Note: the PDK is modified. The flow below ran on ASAP7 with modified .lib files, in which the cells' delays, pin capacitances and power were randomly rescaled. The results are therefore not those of the original ASAP7. The other PDK files (.lef, .gds, wire RC) are unchanged.

`src/rtl/clock_period_meter_if.sv`:
```
// Bundle carrying the measured divided clock and the resulting period/high-time report.
// The meter is the slave end; whoever supplies sig_in and consumes the report is the master.
interface clock_period_meter_if #(
   parameter int SIZE = 28
);
   logic            sig_in;
   logic [SIZE-1:0] period;
   logic [SIZE-1:0] high_time;
   logic            valid;
   logic            timeout;

   modport master (
      output sig_in,
      input  period,
      input  high_time,
      input  valid,
      input  timeout
   );

   modport slave (
      input  sig_in,
      output period,
      output high_time,
      output valid,
      output timeout
   );
endinterface

```
`src/rtl/clock_period_meter.sv`:
```
// Measures period and high time of a slow divided clock sampled in the clk_in domain,
// reporting once per period, with a timeout for stopped or too-slow inputs.
module clock_period_meter #(
   parameter int          SIZE    = 28,
   parameter int unsigned TIMEOUT = 250_000_000
) (
   input logic                 clk_in,
   input logic                 rst,
   clock_period_meter_if.slave bus
);

   typedef enum logic [1:0] {
      IDLE,
      ARMED,
      MEASURE
   } state_t;

   localparam logic [SIZE-1:0] CNT_LAST = SIZE'(TIMEOUT - 1);

   state_t          state_reg;
   state_t          state_next;

   logic            s1;
   logic            s2;
   logic            s_prev;
   logic [1:0]      fill;
   logic            primed;
   logic            rise;
   logic            fall;

   logic [SIZE-1:0] cnt;
   logic [SIZE-1:0] hi_cap;
   logic [SIZE-1:0] period_reg;
   logic [SIZE-1:0] high_time_reg;
   logic            valid_reg;
   logic            timeout_reg;

   logic            start;
   logic            report;
   logic            expire;
   logic            capture;

   assign rise   = s2 & ~s_prev;
   assign fall   = ~s2 & s_prev;
   // s2 only reflects a real sample two edges after reset; before that its
   // zero is an artefact, and trusting it would arm on an input already high.
   assign primed = fill[1];

   always_ff @(posedge clk_in) begin
      if (rst) begin
         state_reg <= IDLE;
      end else begin
         state_reg <= state_next;
      end
   end

   always_comb begin
      state_next = state_reg;
      start      = 1'b0;
      report     = 1'b0;
      expire     = 1'b0;
      capture    = 1'b0;
      case (state_reg)
         IDLE: begin
            if (primed && !s2) begin
               state_next = ARMED;
            end
         end
         ARMED: begin
            if (rise) begin
               state_next = MEASURE;
               start      = 1'b1;
            end
         end
         MEASURE: begin
            capture = fall;
            // A rise on the last counted cycle is still a measurement.
            if (rise) begin
               report = 1'b1;
            end else if (cnt == CNT_LAST) begin
               expire     = 1'b1;
               state_next = IDLE;
            end
         end
         default: begin
            state_next = IDLE;
         end
      endcase
   end

   always_ff @(posedge clk_in) begin
      if (rst) begin
         s1            <= 1'b0;
         s2            <= 1'b0;
         s_prev        <= 1'b0;
         fill          <= 2'b00;
         cnt           <= '0;
         hi_cap        <= '0;
         period_reg    <= '0;
         high_time_reg <= '0;
         valid_reg     <= 1'b0;
         timeout_reg   <= 1'b0;
      end else begin
         s1        <= bus.sig_in;
         s2        <= s1;
         s_prev    <= s2;
         fill      <= {fill[0], 1'b1};
         valid_reg <= 1'b0;

         if (start || report || expire) begin
            cnt <= '0;
         end else if (state_reg == MEASURE) begin
            cnt <= cnt + SIZE'(1);
         end

         if (capture) begin
            hi_cap <= cnt + SIZE'(1);
         end

         if (report) begin
            period_reg    <= cnt + SIZE'(1);
            high_time_reg <= hi_cap;
            valid_reg     <= 1'b1;
            timeout_reg   <= 1'b0;
         end else if (expire) begin
            timeout_reg <= 1'b1;
         end
      end
   end

   assign bus.period    = period_reg;
   assign bus.high_time = high_time_reg;
   assign bus.valid     = valid_reg;
   assign bus.timeout   = timeout_reg;

endmodule

```
`src/flat_wrapper.sv`:
```
// flat-port wrapper written by rule: the top's interface ports become plain ports
module clock_period_meter_flat 
#(
   parameter int          SIZE    = 28,
   parameter int unsigned TIMEOUT = 250_000_000
)
  (clk_in, rst, bus_sig_in, bus_period, bus_high_time, bus_valid, bus_timeout);
  clock_period_meter_if #(.SIZE(SIZE)) bus_i ();
  input logic clk_in;
  input logic rst;
  input wire logic [$bits(bus_i.sig_in)-1:0] bus_sig_in;
  output wire logic [$bits(bus_i.period)-1:0] bus_period;
  output wire logic [$bits(bus_i.high_time)-1:0] bus_high_time;
  output wire logic [$bits(bus_i.valid)-1:0] bus_valid;
  output wire logic [$bits(bus_i.timeout)-1:0] bus_timeout;
  assign bus_i.sig_in = bus_sig_in;
  assign bus_period = bus_i.period;
  assign bus_high_time = bus_i.high_time;
  assign bus_valid = bus_i.valid;
  assign bus_timeout = bus_i.timeout;
  clock_period_meter #(.SIZE(SIZE), .TIMEOUT(TIMEOUT)) u_core (.clk_in(clk_in), .rst(rst), .bus(bus_i));
endmodule
```
`config.mk`:
```
export PLATFORM = asap7
export DESIGN_NAME = clock_period_meter_flat
export DESIGN_NICKNAME = d
export VERILOG_FILES = /design/src/rtl/clock_period_meter_if.sv /design/src/rtl/clock_period_meter.sv /design/src/flat_wrapper.sv
export SDC_FILE = /design/constraint.sdc
export NUM_CORES = 1
export LEC_CHECK = 0
export BC_NLDM_LIB_FILES = /design/modified/asap7sc7p5t_AO_RVT_FF_nldm_211120.lib /design/modified/asap7sc7p5t_INVBUF_RVT_FF_nldm_220122.lib /design/modified/asap7sc7p5t_OA_RVT_FF_nldm_211120.lib /design/modified/asap7sc7p5t_SIMPLE_RVT_FF_nldm_211120.lib /design/modified/asap7sc7p5t_SEQ_RVT_FF_nldm_220123.lib
export BUFFER_PORTS_ARGS = -buffer_cell BUFx2_ASAP7_75t_R
export CAP_MARGIN = 20
export CORE_MARGIN = 1.5
export CORE_UTILIZATION = 38
export CORNER = BC
export CTS_BUF_LIST = BUFx8_ASAP7_75t_R BUFx16f_ASAP7_75t_R
export CTS_CLUSTER_DIAMETER = 5
export DETAILED_ROUTE_END_ITERATION = 7
export PLACE_DENSITY = 0.55
export SLEW_MARGIN = 20
export SYNTH_ARGS = -nofsm -noshare
export SYNTH_HDL_FRONTEND = slang
export SYNTH_SLANG_ARGS = --single-unit
```
`constraint.sdc`:
```
# times in ps, capacitances in fF
create_clock -name clk_in -period 350 [get_ports clk_in]
set_clock_uncertainty 20 [all_clocks]
set_input_delay 17.5 -clock clk_in [delete_from_list [all_inputs] [get_ports clk_in]]
set_output_delay 17.5 -clock clk_in [all_outputs]
set_load 3 [all_outputs]
```
`asap7_excerpts/config.mk`:
```
# Some lines of asap7/config.mk
# The design's config.mk overrides what is set with ?=.
export DONT_USE_CELLS          = *x1p*_ASAP7* *xp*_ASAP7*
export DONT_USE_CELLS          += SDF* ICG*
export MIN_ROUTING_LAYER       ?= M2
export MIN_CLK_ROUTING_LAYER   ?= M4
export MAX_ROUTING_LAYER       ?= M7
```
`asap7_excerpts/tech.lef`:
```
# Some lines of asap7/lef/asap7_tech_1x_201209.lef
LAYER M1
  TYPE ROUTING ;
  DIRECTION VERTICAL ;
  PITCH 0.036 ;
  WIDTH 0.018 ;
END M1
LAYER M2
  TYPE ROUTING ;
  DIRECTION HORIZONTAL ;
  WIDTH 0.018 ;
  PITCH 0.045 0.036 ;
END M2
LAYER M3
  TYPE ROUTING ;
  DIRECTION VERTICAL ;
  PITCH 0.036 ;
  WIDTH 0.018 ;
END M3
LAYER M4
  TYPE ROUTING ;
  DIRECTION HORIZONTAL ;
  PITCH 0.048 ;
  WIDTH 0.024 ;
END M4
LAYER M5
  TYPE ROUTING ;
  DIRECTION VERTICAL ;
  PITCH 0.048 ;
  WIDTH 0.024 ;
END M5
LAYER M6
  TYPE ROUTING ;
  DIRECTION HORIZONTAL ;
  PITCH 0.064 ;
  WIDTH 0.032 ;
END M6
LAYER M7
  TYPE ROUTING ;
  DIRECTION VERTICAL ;
  PITCH 0.064 ;
  WIDTH 0.032 ;
  TYPE ROUTING ;
  DIRECTION VERTICAL ;
END M7
# Some lines of asap7/lef/asap7sc7p5t_28_R_1x_220121a.lef
SITE asap7sc7p5t
  CLASS CORE ;
  SIZE 0.054 BY 0.270 ;
END asap7sc7p5t
```
`asap7_excerpts/setRC.tcl`:
```
# Some lines of asap7/setRC.tcl
# kohm/um and fF/um, for estimates until the routed wires are extracted.
set_layer_rc -layer M2 -resistance 4.62311E-02 -capacitance 1.84542E-01
set_layer_rc -layer M3 -resistance 3.63251E-02 -capacitance 1.53955E-01
set_layer_rc -layer M4 -resistance 2.03083E-02 -capacitance 1.89434E-01
set_layer_rc -layer M5 -resistance 1.93005E-02 -capacitance 1.71593E-01
set_layer_rc -layer M6 -resistance 1.18619E-02 -capacitance 1.76146E-01
set_layer_rc -layer M7 -resistance 1.25311E-02 -capacitance 1.47030E-01
set_wire_rc -signal -resistance 3.23151E-02 -capacitance 1.73323E-01
set_wire_rc -clock -resistance 5.13971E-02 -capacitance 1.44549E-01
```
`asap7_excerpts/modified/cells.lib`:
```
/* modified .lib (not the original values) */
/* An excerpt, not the whole library; the values are the modified ones that the flow read. Cells:
   for some kinds of gate, the type with the most total area after synthesis. Some cells of the
   worst setup path after synthesis are included. Delay tables are given for some arcs of that path,
   cut to the rows and columns near its slews and loads. The other tables are samples, cut to their
   first index points. All files have the units and conditions of the first. Other cells, attributes
   and tables are omitted. */
/* /design/modified/asap7sc7p5t_AO_RVT_FF_nldm_211120.lib (modified) */
library (asap7sc7p5t_AO_RVT_FF_nldm_211120) {
  delay_model : table_lookup;
  capacitive_load_unit (1,ff);
  leakage_power_unit : "1pW";
  time_unit : "1ps";
  voltage_unit : "1V";
  nom_voltage : 0.77;
  lu_table_template (delay_template_7x7_x1) {
    variable_1 : input_net_transition;
    variable_2 : total_output_net_capacitance;
  }
  cell (AO32x1_ASAP7_75t_R) {
    area : 0.11664;
    leakage_power () {
      value : 64.8394;
    }
    pin (Y) {
      direction : output;
      function : "(A1 * A2 * A3) + (B1 * B2)";
      timing () {
        related_pin : "A1";
        timing_sense : positive_unate;
        timing_type : combinational;
        cell_rise (delay_template_7x7_x1) {
          index_1 ("5, 10, 20");
          index_2 ("0.72, 1.44");
          values ( \
            "18.7604, 21.7544", \
            "20.2752, 23.2626", \
            "23.3208, 26.303" \
          );
        }
      }
    }
    pin (A1) {
      direction : input;
      capacitance : 0.511458;
    }
    pin (A2) {
      direction : input;
      capacitance : 0.432158;
    }
    pin (A3) {
      direction : input;
      capacitance : 0.476052;
    }
    pin (B1) {
      direction : input;
      capacitance : 0.447036;
    }
    pin (B2) {
      direction : input;
      capacitance : 0.407642;
    }
  }
}
/* /design/modified/asap7sc7p5t_INVBUF_RVT_FF_nldm_220122.lib (modified) */
library (asap7sc7p5t_INVBUF_RVT_FF_nldm_211120) {
  lu_table_template (delay_template_7x7_x1) {
    variable_1 : input_net_transition;
    variable_2 : total_output_net_capacitance;
  }
  power_lut_template (power_template_7x7_x1) {
    variable_1 : input_transition_time;
    variable_2 : total_output_net_capacitance;
  }
  cell (BUFx2_ASAP7_75t_R) {
    area : 0.0729;
    leakage_power () {
      value : 50.4476;
    }
    pin (Y) {
      direction : output;
      function : "A";
      internal_power () {
        related_pin : "A";
        rise_power (power_template_7x7_x1) {
          index_1 ("5, 10");
          index_2 ("1.44, 2.88, 5.76");
          values ( \
            "0.39654, 0.414637, 0.433844", \
            "0.384671, 0.400428, 0.418713" \
          );
        }
      }
    }
    pin (A) {
      direction : input;
      capacitance : 0.461634;
    }
  }
  cell (BUFx6f_ASAP7_75t_R) {
    area : 0.1458;
    pin (Y) {
      direction : output;
      function : "A";
      timing () {
        related_pin : "A";
        timing_sense : positive_unate;
        timing_type : combinational;
        cell_fall (delay_template_7x7_x1) {
          index_1 ("10, 20, 40");
          index_2 ("2.88, 5.76");
          values ( \
            "12.1622, 13.6355", \
            "14.9609, 16.4571", \
            "18.9778, 20.5569" \
          );
        }
      }
    }
    pin (A) {
      direction : input;
      capacitance : 1.06653;
    }
  }
  cell (INVx1_ASAP7_75t_R) {
    area : 0.04374;
    leakage_power () {
      value : 33.2685;
    }
    pin (Y) {
      direction : output;
      function : "!A";
      timing () {
        related_pin : "A";
        timing_sense : negative_unate;
        timing_type : combinational;
        cell_rise (delay_template_7x7_x1) {
          index_1 ("5, 10");
          index_2 ("0.72, 1.44");
          values ( \
            "3.86104, 5.32916", \
            "4.9598, 6.57931" \
          );
        }
      }
    }
    pin (A) {
      direction : input;
      capacitance : 0.567484;
    }
  }
}
/* /design/modified/asap7sc7p5t_OA_RVT_FF_nldm_211120.lib (modified) */
library (asap7sc7p5t_OA_RVT_FF_nldm_211120) {
  lu_table_template (delay_template_7x7_x1) {
    variable_1 : input_net_transition;
    variable_2 : total_output_net_capacitance;
  }
  power_lut_template (power_template_7x7_x1) {
    variable_1 : input_transition_time;
    variable_2 : total_output_net_capacitance;
  }
  cell (OAI22x1_ASAP7_75t_R) {
    area : 0.1458;
    leakage_power () {
      value : 103.267;
    }
    pin (Y) {
      direction : output;
      function : "(!A1 * !A2) + (!B1 * !B2)";
      timing () {
        related_pin : "A1";
        timing_sense : negative_unate;
        timing_type : combinational;
        cell_rise (delay_template_7x7_x1) {
          index_1 ("5, 10, 20");
          index_2 ("0.72, 1.44");
          values ( \
            "8.74933, 11.0872", \
            "10.0414, 12.3724", \
            "11.9326, 14.688" \
          );
        }
      }
      internal_power () {
        related_pin : "B2";
        when : "(!A1 * A2 * !B1)";
        rise_power (power_template_7x7_x1) {
          index_1 ("5, 10");
          index_2 ("0.72, 1.44");
          values ( \
            "0.564583, 0.566082", \
            "0.554908, 0.555371" \
          );
        }
      }
    }
    pin (A1) {
      direction : input;
      capacitance : 0.886254;
    }
    pin (A2) {
      direction : input;
      capacitance : 0.988041;
    }
    pin (B1) {
      direction : input;
      capacitance : 0.817249;
    }
    pin (B2) {
      direction : input;
      capacitance : 0.924452;
    }
  }
}
/* /design/modified/asap7sc7p5t_SIMPLE_RVT_FF_nldm_211120.lib (modified) */
library (asap7sc7p5t_SIMPLE_RVT_FF_nldm_250407) {
  lu_table_template (delay_template_7x7) {
    variable_1 : input_net_transition;
    variable_2 : total_output_net_capacitance;
  }
  cell (AND3x2_ASAP7_75t_R) {
    area : 0.10206;
    cell_leakage_power : 57.075;
    leakage_power () {
      value : 57.075;
    }
    pin (Y) {
      direction : output;
      function : "(A * B * C)";
    }
    pin (A) {
      direction : input;
      capacitance : 0.608337;
    }
    pin (B) {
      direction : input;
      capacitance : 0.569472;
    }
    pin (C) {
      direction : input;
      capacitance : 0.600332;
    }
  }
  cell (AND4x2_ASAP7_75t_R) {
    area : 0.11664;
    pin (Y) {
      direction : output;
      function : "(A * B * C * D)";
      timing () {
        related_pin : "B";
        timing_sense : positive_unate;
        timing_type : combinational;
        cell_fall (delay_template_7x7) {
          index_1 ("5, 10, 20");
          index_2 ("1.44, 2.88");
          values ( \
            "15.45, 18.0332", \
            "17.5562, 20.1429", \
            "21.3567, 23.9608" \
          );
        }
      }
    }
    pin (A) {
      direction : input;
      capacitance : 0.610869;
    }
    pin (B) {
      direction : input;
      capacitance : 0.570687;
    }
    pin (C) {
      direction : input;
      capacitance : 0.568571;
    }
    pin (D) {
      direction : input;
      capacitance : 0.585061;
    }
  }
  cell (NAND2x1_ASAP7_75t_R) {
    area : 0.08748;
    cell_leakage_power : 44.5439;
    leakage_power () {
      value : 44.5439;
    }
    pin (Y) {
      direction : output;
      function : "(!A) + (!B)";
      timing () {
        related_pin : "A";
        timing_sense : negative_unate;
        timing_type : combinational;
        cell_rise (delay_template_7x7) {
          index_1 ("5, 10");
          index_2 ("0.72, 1.44");
          values ( \
            "8.84063, 11.1232", \
            "10.7091, 13.0053" \
          );
        }
      }
    }
    pin (A) {
      direction : input;
      capacitance : 0.971082;
    }
    pin (B) {
      direction : input;
      capacitance : 0.972495;
    }
  }
  cell (NOR2x1_ASAP7_75t_R) {
    area : 0.08748;
    cell_leakage_power : 40.8269;
    leakage_power () {
      value : 40.8269;
    }
    pin (Y) {
      direction : output;
      function : "(!A * !B)";
      timing () {
        related_pin : "A";
        timing_sense : negative_unate;
        timing_type : combinational;
        cell_rise (delay_template_7x7) {
          index_1 ("5, 10");
          index_2 ("0.72, 1.44");
          values ( \
            "8.64918, 11.0573", \
            "10.2028, 12.6877" \
          );
        }
      }
    }
    pin (A) {
      direction : input;
      capacitance : 1.22017;
    }
    pin (B) {
      direction : input;
      capacitance : 1.23669;
    }
  }
  cell (OR3x1_ASAP7_75t_R) {
    area : 0.08748;
    cell_leakage_power : 46.5963;
    leakage_power () {
      value : 46.5963;
    }
    pin (Y) {
      direction : output;
      function : "(A) + (B) + (C)";
    }
    pin (A) {
      direction : input;
      capacitance : 0.732138;
    }
    pin (B) {
      direction : input;
      capacitance : 0.686769;
    }
    pin (C) {
      direction : input;
      capacitance : 0.72382;
    }
  }
  cell (OR5x1_ASAP7_75t_R) {
    area : 0.11664;
    pin (Y) {
      direction : output;
      function : "(A) + (B) + (C) + (D) + (E)";
      timing () {
        related_pin : "B";
        timing_sense : positive_unate;
        timing_type : combinational;
        cell_fall (delay_template_7x7) {
          index_1 ("5, 10, 20");
          index_2 ("0.72, 1.44, 2.88");
          values ( \
            "32.5904, 36.342, 42.4125", \
            "33.719, 37.4599, 43.5416", \
            "36.1618, 39.9059, 45.9709" \
          );
        }
      }
      timing () {
        related_pin : "E";
        timing_sense : positive_unate;
        timing_type : combinational;
        cell_fall (delay_template_7x7) {
          index_1 ("10, 20");
          index_2 ("0.72, 1.44, 2.88");
          values ( \
            "38.1658, 41.9031, 47.9948", \
            "39.882, 43.6222, 49.7055" \
          );
        }
      }
    }
    pin (A) {
      direction : input;
      capacitance : 0.635421;
    }
    pin (B) {
      direction : input;
      capacitance : 0.585175;
    }
    pin (C) {
      direction : input;
      capacitance : 0.582931;
    }
    pin (D) {
      direction : input;
      capacitance : 0.583386;
    }
    pin (E) {
      direction : input;
      capacitance : 0.629047;
    }
  }
  cell (XNOR2x2_ASAP7_75t_R) {
    area : 0.16038;
    cell_leakage_power : 129.667;
    leakage_power () {
      value : 129.667;
    }
    pin (Y) {
      direction : output;
      function : "(A * B) + (!A * !B)";
      timing () {
        related_pin : "A";
        timing_sense : non_unate;
        timing_type : combinational;
        cell_rise (delay_template_7x7) {
          index_1 ("5, 10, 20");
          index_2 ("1.44, 2.88");
          values ( \
            "25.9191, 28.7534", \
            "27.3634, 30.2044", \
            "29.8911, 32.7285" \
          );
        }
      }
    }
    pin (A) {
      direction : input;
      capacitance : 1.09306;
    }
    pin (B) {
      direction : input;
      capacitance : 1.02448;
    }
  }
}
/* /design/modified/asap7sc7p5t_SEQ_RVT_FF_nldm_220123.lib (modified) */
library (asap7sc7p5t_SEQ_RVT_FF_nldm_220123) {
  lu_table_template (delay_template_7x7) {
    variable_1 : input_net_transition;
    variable_2 : total_output_net_capacitance;
  }
  power_lut_template (passive_power_template_7x1) {
    variable_1 : input_transition_time;
  }
  cell (DFFHQNx1_ASAP7_75t_R) {
    area : 0.2916;
    leakage_power () {
      value : 96.4467;
    }
    pin (QN) {
      direction : output;
      function : "IQN";
      timing () {
        related_pin : "CLK";
        timing_sense : non_unate;
        timing_type : rising_edge;
        cell_fall (delay_template_7x7) {
          index_1 ("5, 10, 20");
          index_2 ("0.72, 1.44, 2.88");
          values ( \
            "23.1991, 25.7681, 29.9272", \
            "24.2971, 26.8683, 31.0284", \
            "26.2519, 28.8238, 32.9795" \
          );
        }
      }
    }
    pin (CLK) {
      direction : input;
      capacitance : 0.443708;
      internal_power () {
        when : "(!D * !QN)";
        fall_power (passive_power_template_7x1) {
          index_1 ("5, 10, 20");
          values ( \
            "0.70074, 0.695084, 0.69005" \
          );
        }
      }
    }
    pin (D) {
      direction : input;
      capacitance : 0.528147;
    }
    ff (IQN,IQNN) {
      clocked_on : "CLK";
      next_state : "!D";
    }
  }
}
```
(results with the modified .lib)
## Cells and area after synthesis, for the excerpt's cell types

Cells by type:

| library cell | number | area (um^2) |
|---|---|---|
| DFFHQNx1 | 121 | 35.284 |
| OAI22x1 | 34 | 4.957 |
| BUFx2 | 54 | 3.937 |
| INVx1 | 87 | 3.805 |
| XNOR2x2 | 18 | 2.887 |
| OR3x1 | 28 | 2.449 |
| AO32x1 | 17 | 1.983 |
| NAND2x1 | 22 | 1.925 |
| NOR2x1 | 15 | 1.312 |
| AND3x2 | 11 | 1.123 |
| AND4x2 | 9 | 1.050 |
| OR5x1 | 8 | 0.933 |
| BUFx6f | 3 | 0.437 |
| types not in the excerpt (18) | 134 | 14.565 |
| total | 561 | 76.647 |

## Slew, load and delay along the worst setup path after synthesis

OpenSTA, ideal clock, no wires.

| launch | value |
|---|---|
| path type | register -> register |
| clock arrival at the launching flip-flop | 0.0 ps |

Arcs:

| library cell | timing arc | transitions | slew at the input (ps) | fanout | load capacitance (fF) | cell delay (ps) | arrival at the output (ps) |
|---|---|---|---|---|---|---|---|
| DFFHQNx1 | CLK -> QN | rise -> fall | 0.0 | 1 | 1.06 | 23.3 | 23.3 |
| BUFx6f | A -> Y | fall -> fall | 10.8 | 7 | 5.31 | 13.6 | 37.0 |
| OR5x1 | B -> Y | fall -> fall | 7.2 | 1 | 0.55 | 32.2 | 69.2 |
| BUFx3 | A -> Y | fall -> fall | 12.3 | 8 | 5.67 | 17.1 | 86.3 |
| OR5x1 | E -> Y | fall -> fall | 11.5 | 3 | 2.33 | 45.9 | 132.2 |
| OR4x1 | A -> Y | fall -> fall | 23.4 | 3 | 2.15 | 37.2 | 169.3 |
| OR4x2 | D -> Y | fall -> fall | 20.4 | 10 | 6.61 | 51.6 | 220.9 |
| BUFx6f | A -> Y | fall -> fall | 30.2 | 10 | 5.60 | 18.5 | 239.4 |
| AND4x2 | B -> Y | fall -> fall | 8.2 | 1 | 0.53 | 15.1 | 254.5 |

| at the end point | value |
|---|---|
| arrival | 254.5 ps |
| required time | 325.0 ps |
| setup slack | 70.5 ps |

(results with the modified .lib)
==> metrics <==
status=completed; CP most frequent cell=OR5x1; # fillers=949; PortBufs=60; cells on worst reg2reg path=5; Clock transition at path regs=8 ps; share of cells above drive strength 1=30.3%; Slowest Stage Delay on Critical Path=74 ps; CTS tree=done; Die Area=296 um2; CP Class=reg2reg; Die Span Y=17.2 um; cells along the critical path=OR5x1, OR5x1, OR4x1, OR4x2, AND4x2; worst hold margin=4.30 ps; Final Cycle Share=87.9%; Crit. End Element=flop; CP Max Fanout=28; final hold vios=0; wire per inst=2.27 um; # H-tree levels=4; sequential area share after synthesis=46.0%; syn nets=564; # DRC=0; Setup TNS Final=0 ps; Fmax achieved=3250 MHz; Crit path required time=372 ps; post-synthesis register bit count=121; worst skew pair latency=48 ps; 1st-pass router iterations=4; cell accounting for the most synthesized area=DFFHQNx1; Core Rows=52; # IOs=61; Tmin final=308 ps; starting density of the core=38.6%; RePlAce Congestion=0.553; dpl hpwl=1160 um; worst hold start=u_core.hi_cap[14]; synth warn=1; largest net degree at the start of global routing=35; number of DRC markers in iteration 0=149; total CTS buffers=17; cell count along the critical path=5; crit path buf inv count=0; clock sink total=121; Mapped Area=76.6 um2; Critical Path AT=330 ps; cells after synthesis=561; ANT nets after route=0; register area=35.3 um2; Final Max Slew Viols=0; M2 WL=707 um; worst min-delay path class=reg2reg; M3 WL=762 um; Avg Inst Size Synth=0.137 um2; Cell variety after synth=31; vias in the first global route=4,638; M4 routed WL=111 um; Final setup viols=0; via count=5,213; RR Startpoint=u_core.cnt[1]; Die Wd=17.2 um; Synth top area share=46.0%; clk buf depth=2; number of antenna diodes=0; Root Buffer=BUFx8; RSZ-0062 raised after global routing=false; Worst-Margin Slew=124 ps; core area=199 um2; Slowest-stage cell, CP=OR4x2; Setup crit start kind=flop; Max-slew headroom=61.1%; area of the multi-input gates=33.0 um2; Vias/cell=7.30; pwr dens=17,900 nW/um2; CP top delay family=simple AND/OR/NAND/NOR gates; Max-Cap Viols=0; total grt overflow=0; worst hold stages=1; first-pass GRT wire length=2510 um; synth-to-layout area growth=14.3%; synth top area cells=DFFHQNx1 46%, OAI22x1 6.5%, BUFx2 5.1%, INVx1 5.0%, XNOR2x2 3.8%; overall global routing resource usage=6.64%; WL final=1620 um; Nets=600; worst vdd ir=5.29 mV; Critical Path Start=u_core.cnt[1]; leakage=0.0372 uW
[layout make-up]
type / count / share of cell area (%)
inverter: 87 / 4.34
multi-input combinational: 294 / 37.7
clock buffer: 18 / 6.26
sequential: 121 / 40.3
tap: 104 / 3.46
timing repair buffer: 76 / 6.61
clock inverter: 14 / 1.36
[worst reg2reg max path: cells and delay by family, from the launching register on]
family,cells,stage delay (ps)
DFF,1,37
and+or+nand+nor,5,245
[timing repair]
action	4_1_cts	5_1_grt
endpoints found under the hold margin	7	0
resized for setup	0	0
hold buffers	7	0
setup buffers	0	0
[report_power, final]
part           internal, uW  total, uW  switching, uW  leakage, uW
Sequential              508        510           2.07       0.0128
Clock                   806       1030            225      0.00386
Combinational          9.01       23.7           14.7       0.0206
[routing by layer]
layer  track usage [%]  vias to the layer above  part of all wire (%)
M1                   -                     1988                     -
M7                   0                        -                     0
M5                1.90                        0                   2.5
M3                12.5                      279                    47
M6                   0                        0                     0
M4                2.26                       53                   6.8
M2                15.8                     2893                    44
[final timing paths]
path	to	slack, ps
max	u_core.cnt[23]	42
min	u_core.bus.high_time[14]	4
max reg2reg	u_core.cnt[23]	42
min reg2reg	u_core.bus.high_time[14]	4
[cells in the final DEF (no fill, tap or decap), drive strengths merged, types with 8 or more instances in the layout]
cell type	n
AND2	9
AND3	16
AND4	18
AO21	16
AO22	12
AO32	17
BUF	94
DFFHQN	121
INV	100
NAND2	22
NOR2	15
OA211	11
OAI21	20
OAI22	34
OR2	11
OR3	28
OR4	21
OR5	8
XNOR2	18
[logic make-up (layout without fill, tap and decap cells)]
logic type | after synthesis | after routing | synth area share, %
AOI/OAI and AO/OA | 123 | 123 | 20.0
and+or+nand+nor | 149 | 149 | 18.5
DFF | 121 | 121 | 46.0
xor gates and xnor gates | 22 | 22 | 4.60
buffers and inverters | 146 | 195 | 10.9
[synthesized netlist by cell type]
| library cell | instances |
|---|---|
| OAI21x1 | 20 |
| INVx1 | 87 |
| OAI22x1 | 34 |
| OA21x2 | 4 |
| XNOR2x2 | 18 |
| OA211x2 | 11 |
| OR4x2 | 1 |
| BUFx6f | 3 |
| XOR2x2 | 4 |
| AOI211x1 | 3 |
| AND3x1 | 5 |
| AOI21x1 | 4 |
| AND2x2 | 9 |
| BUFx2 | 54 |
| AO22x1 | 12 |
| AND5x1 | 1 |
| NAND2x1 | 22 |
| BUFx3 | 2 |
| OR4x1 | 20 |
| AO32x1 | 17 |
| AO31x2 | 1 |
| OR2x2 | 11 |
| DFFHQNx1 | 121 |
| AND4x1 | 9 |
| AND4x2 | 9 |
| OR3x1 | 28 |
| OR5x1 | 8 |
| NOR2x1 | 15 |
| AO21x1 | 16 |
| AOI22x1 | 1 |
| AND3x2 | 11 |
[stage by stage]
stage	worst slack [ps]	util, %	instances	power [uW]	cell area (um2)
3_5_place_dp	46.2	40.5	675	542	80.4
5_1_grt	33.8	44.1	714	1590	87.6
4_1_cts	46.2	44.1	714	1570	87.6
3_3_place_gp	51.7	40.5	675	541	80.4
2_1_floorplan	70.5	-	561	541	76.6
6_report	42.4	44.1	714	1570	87.6
Power figures use the tool's default switching activity.
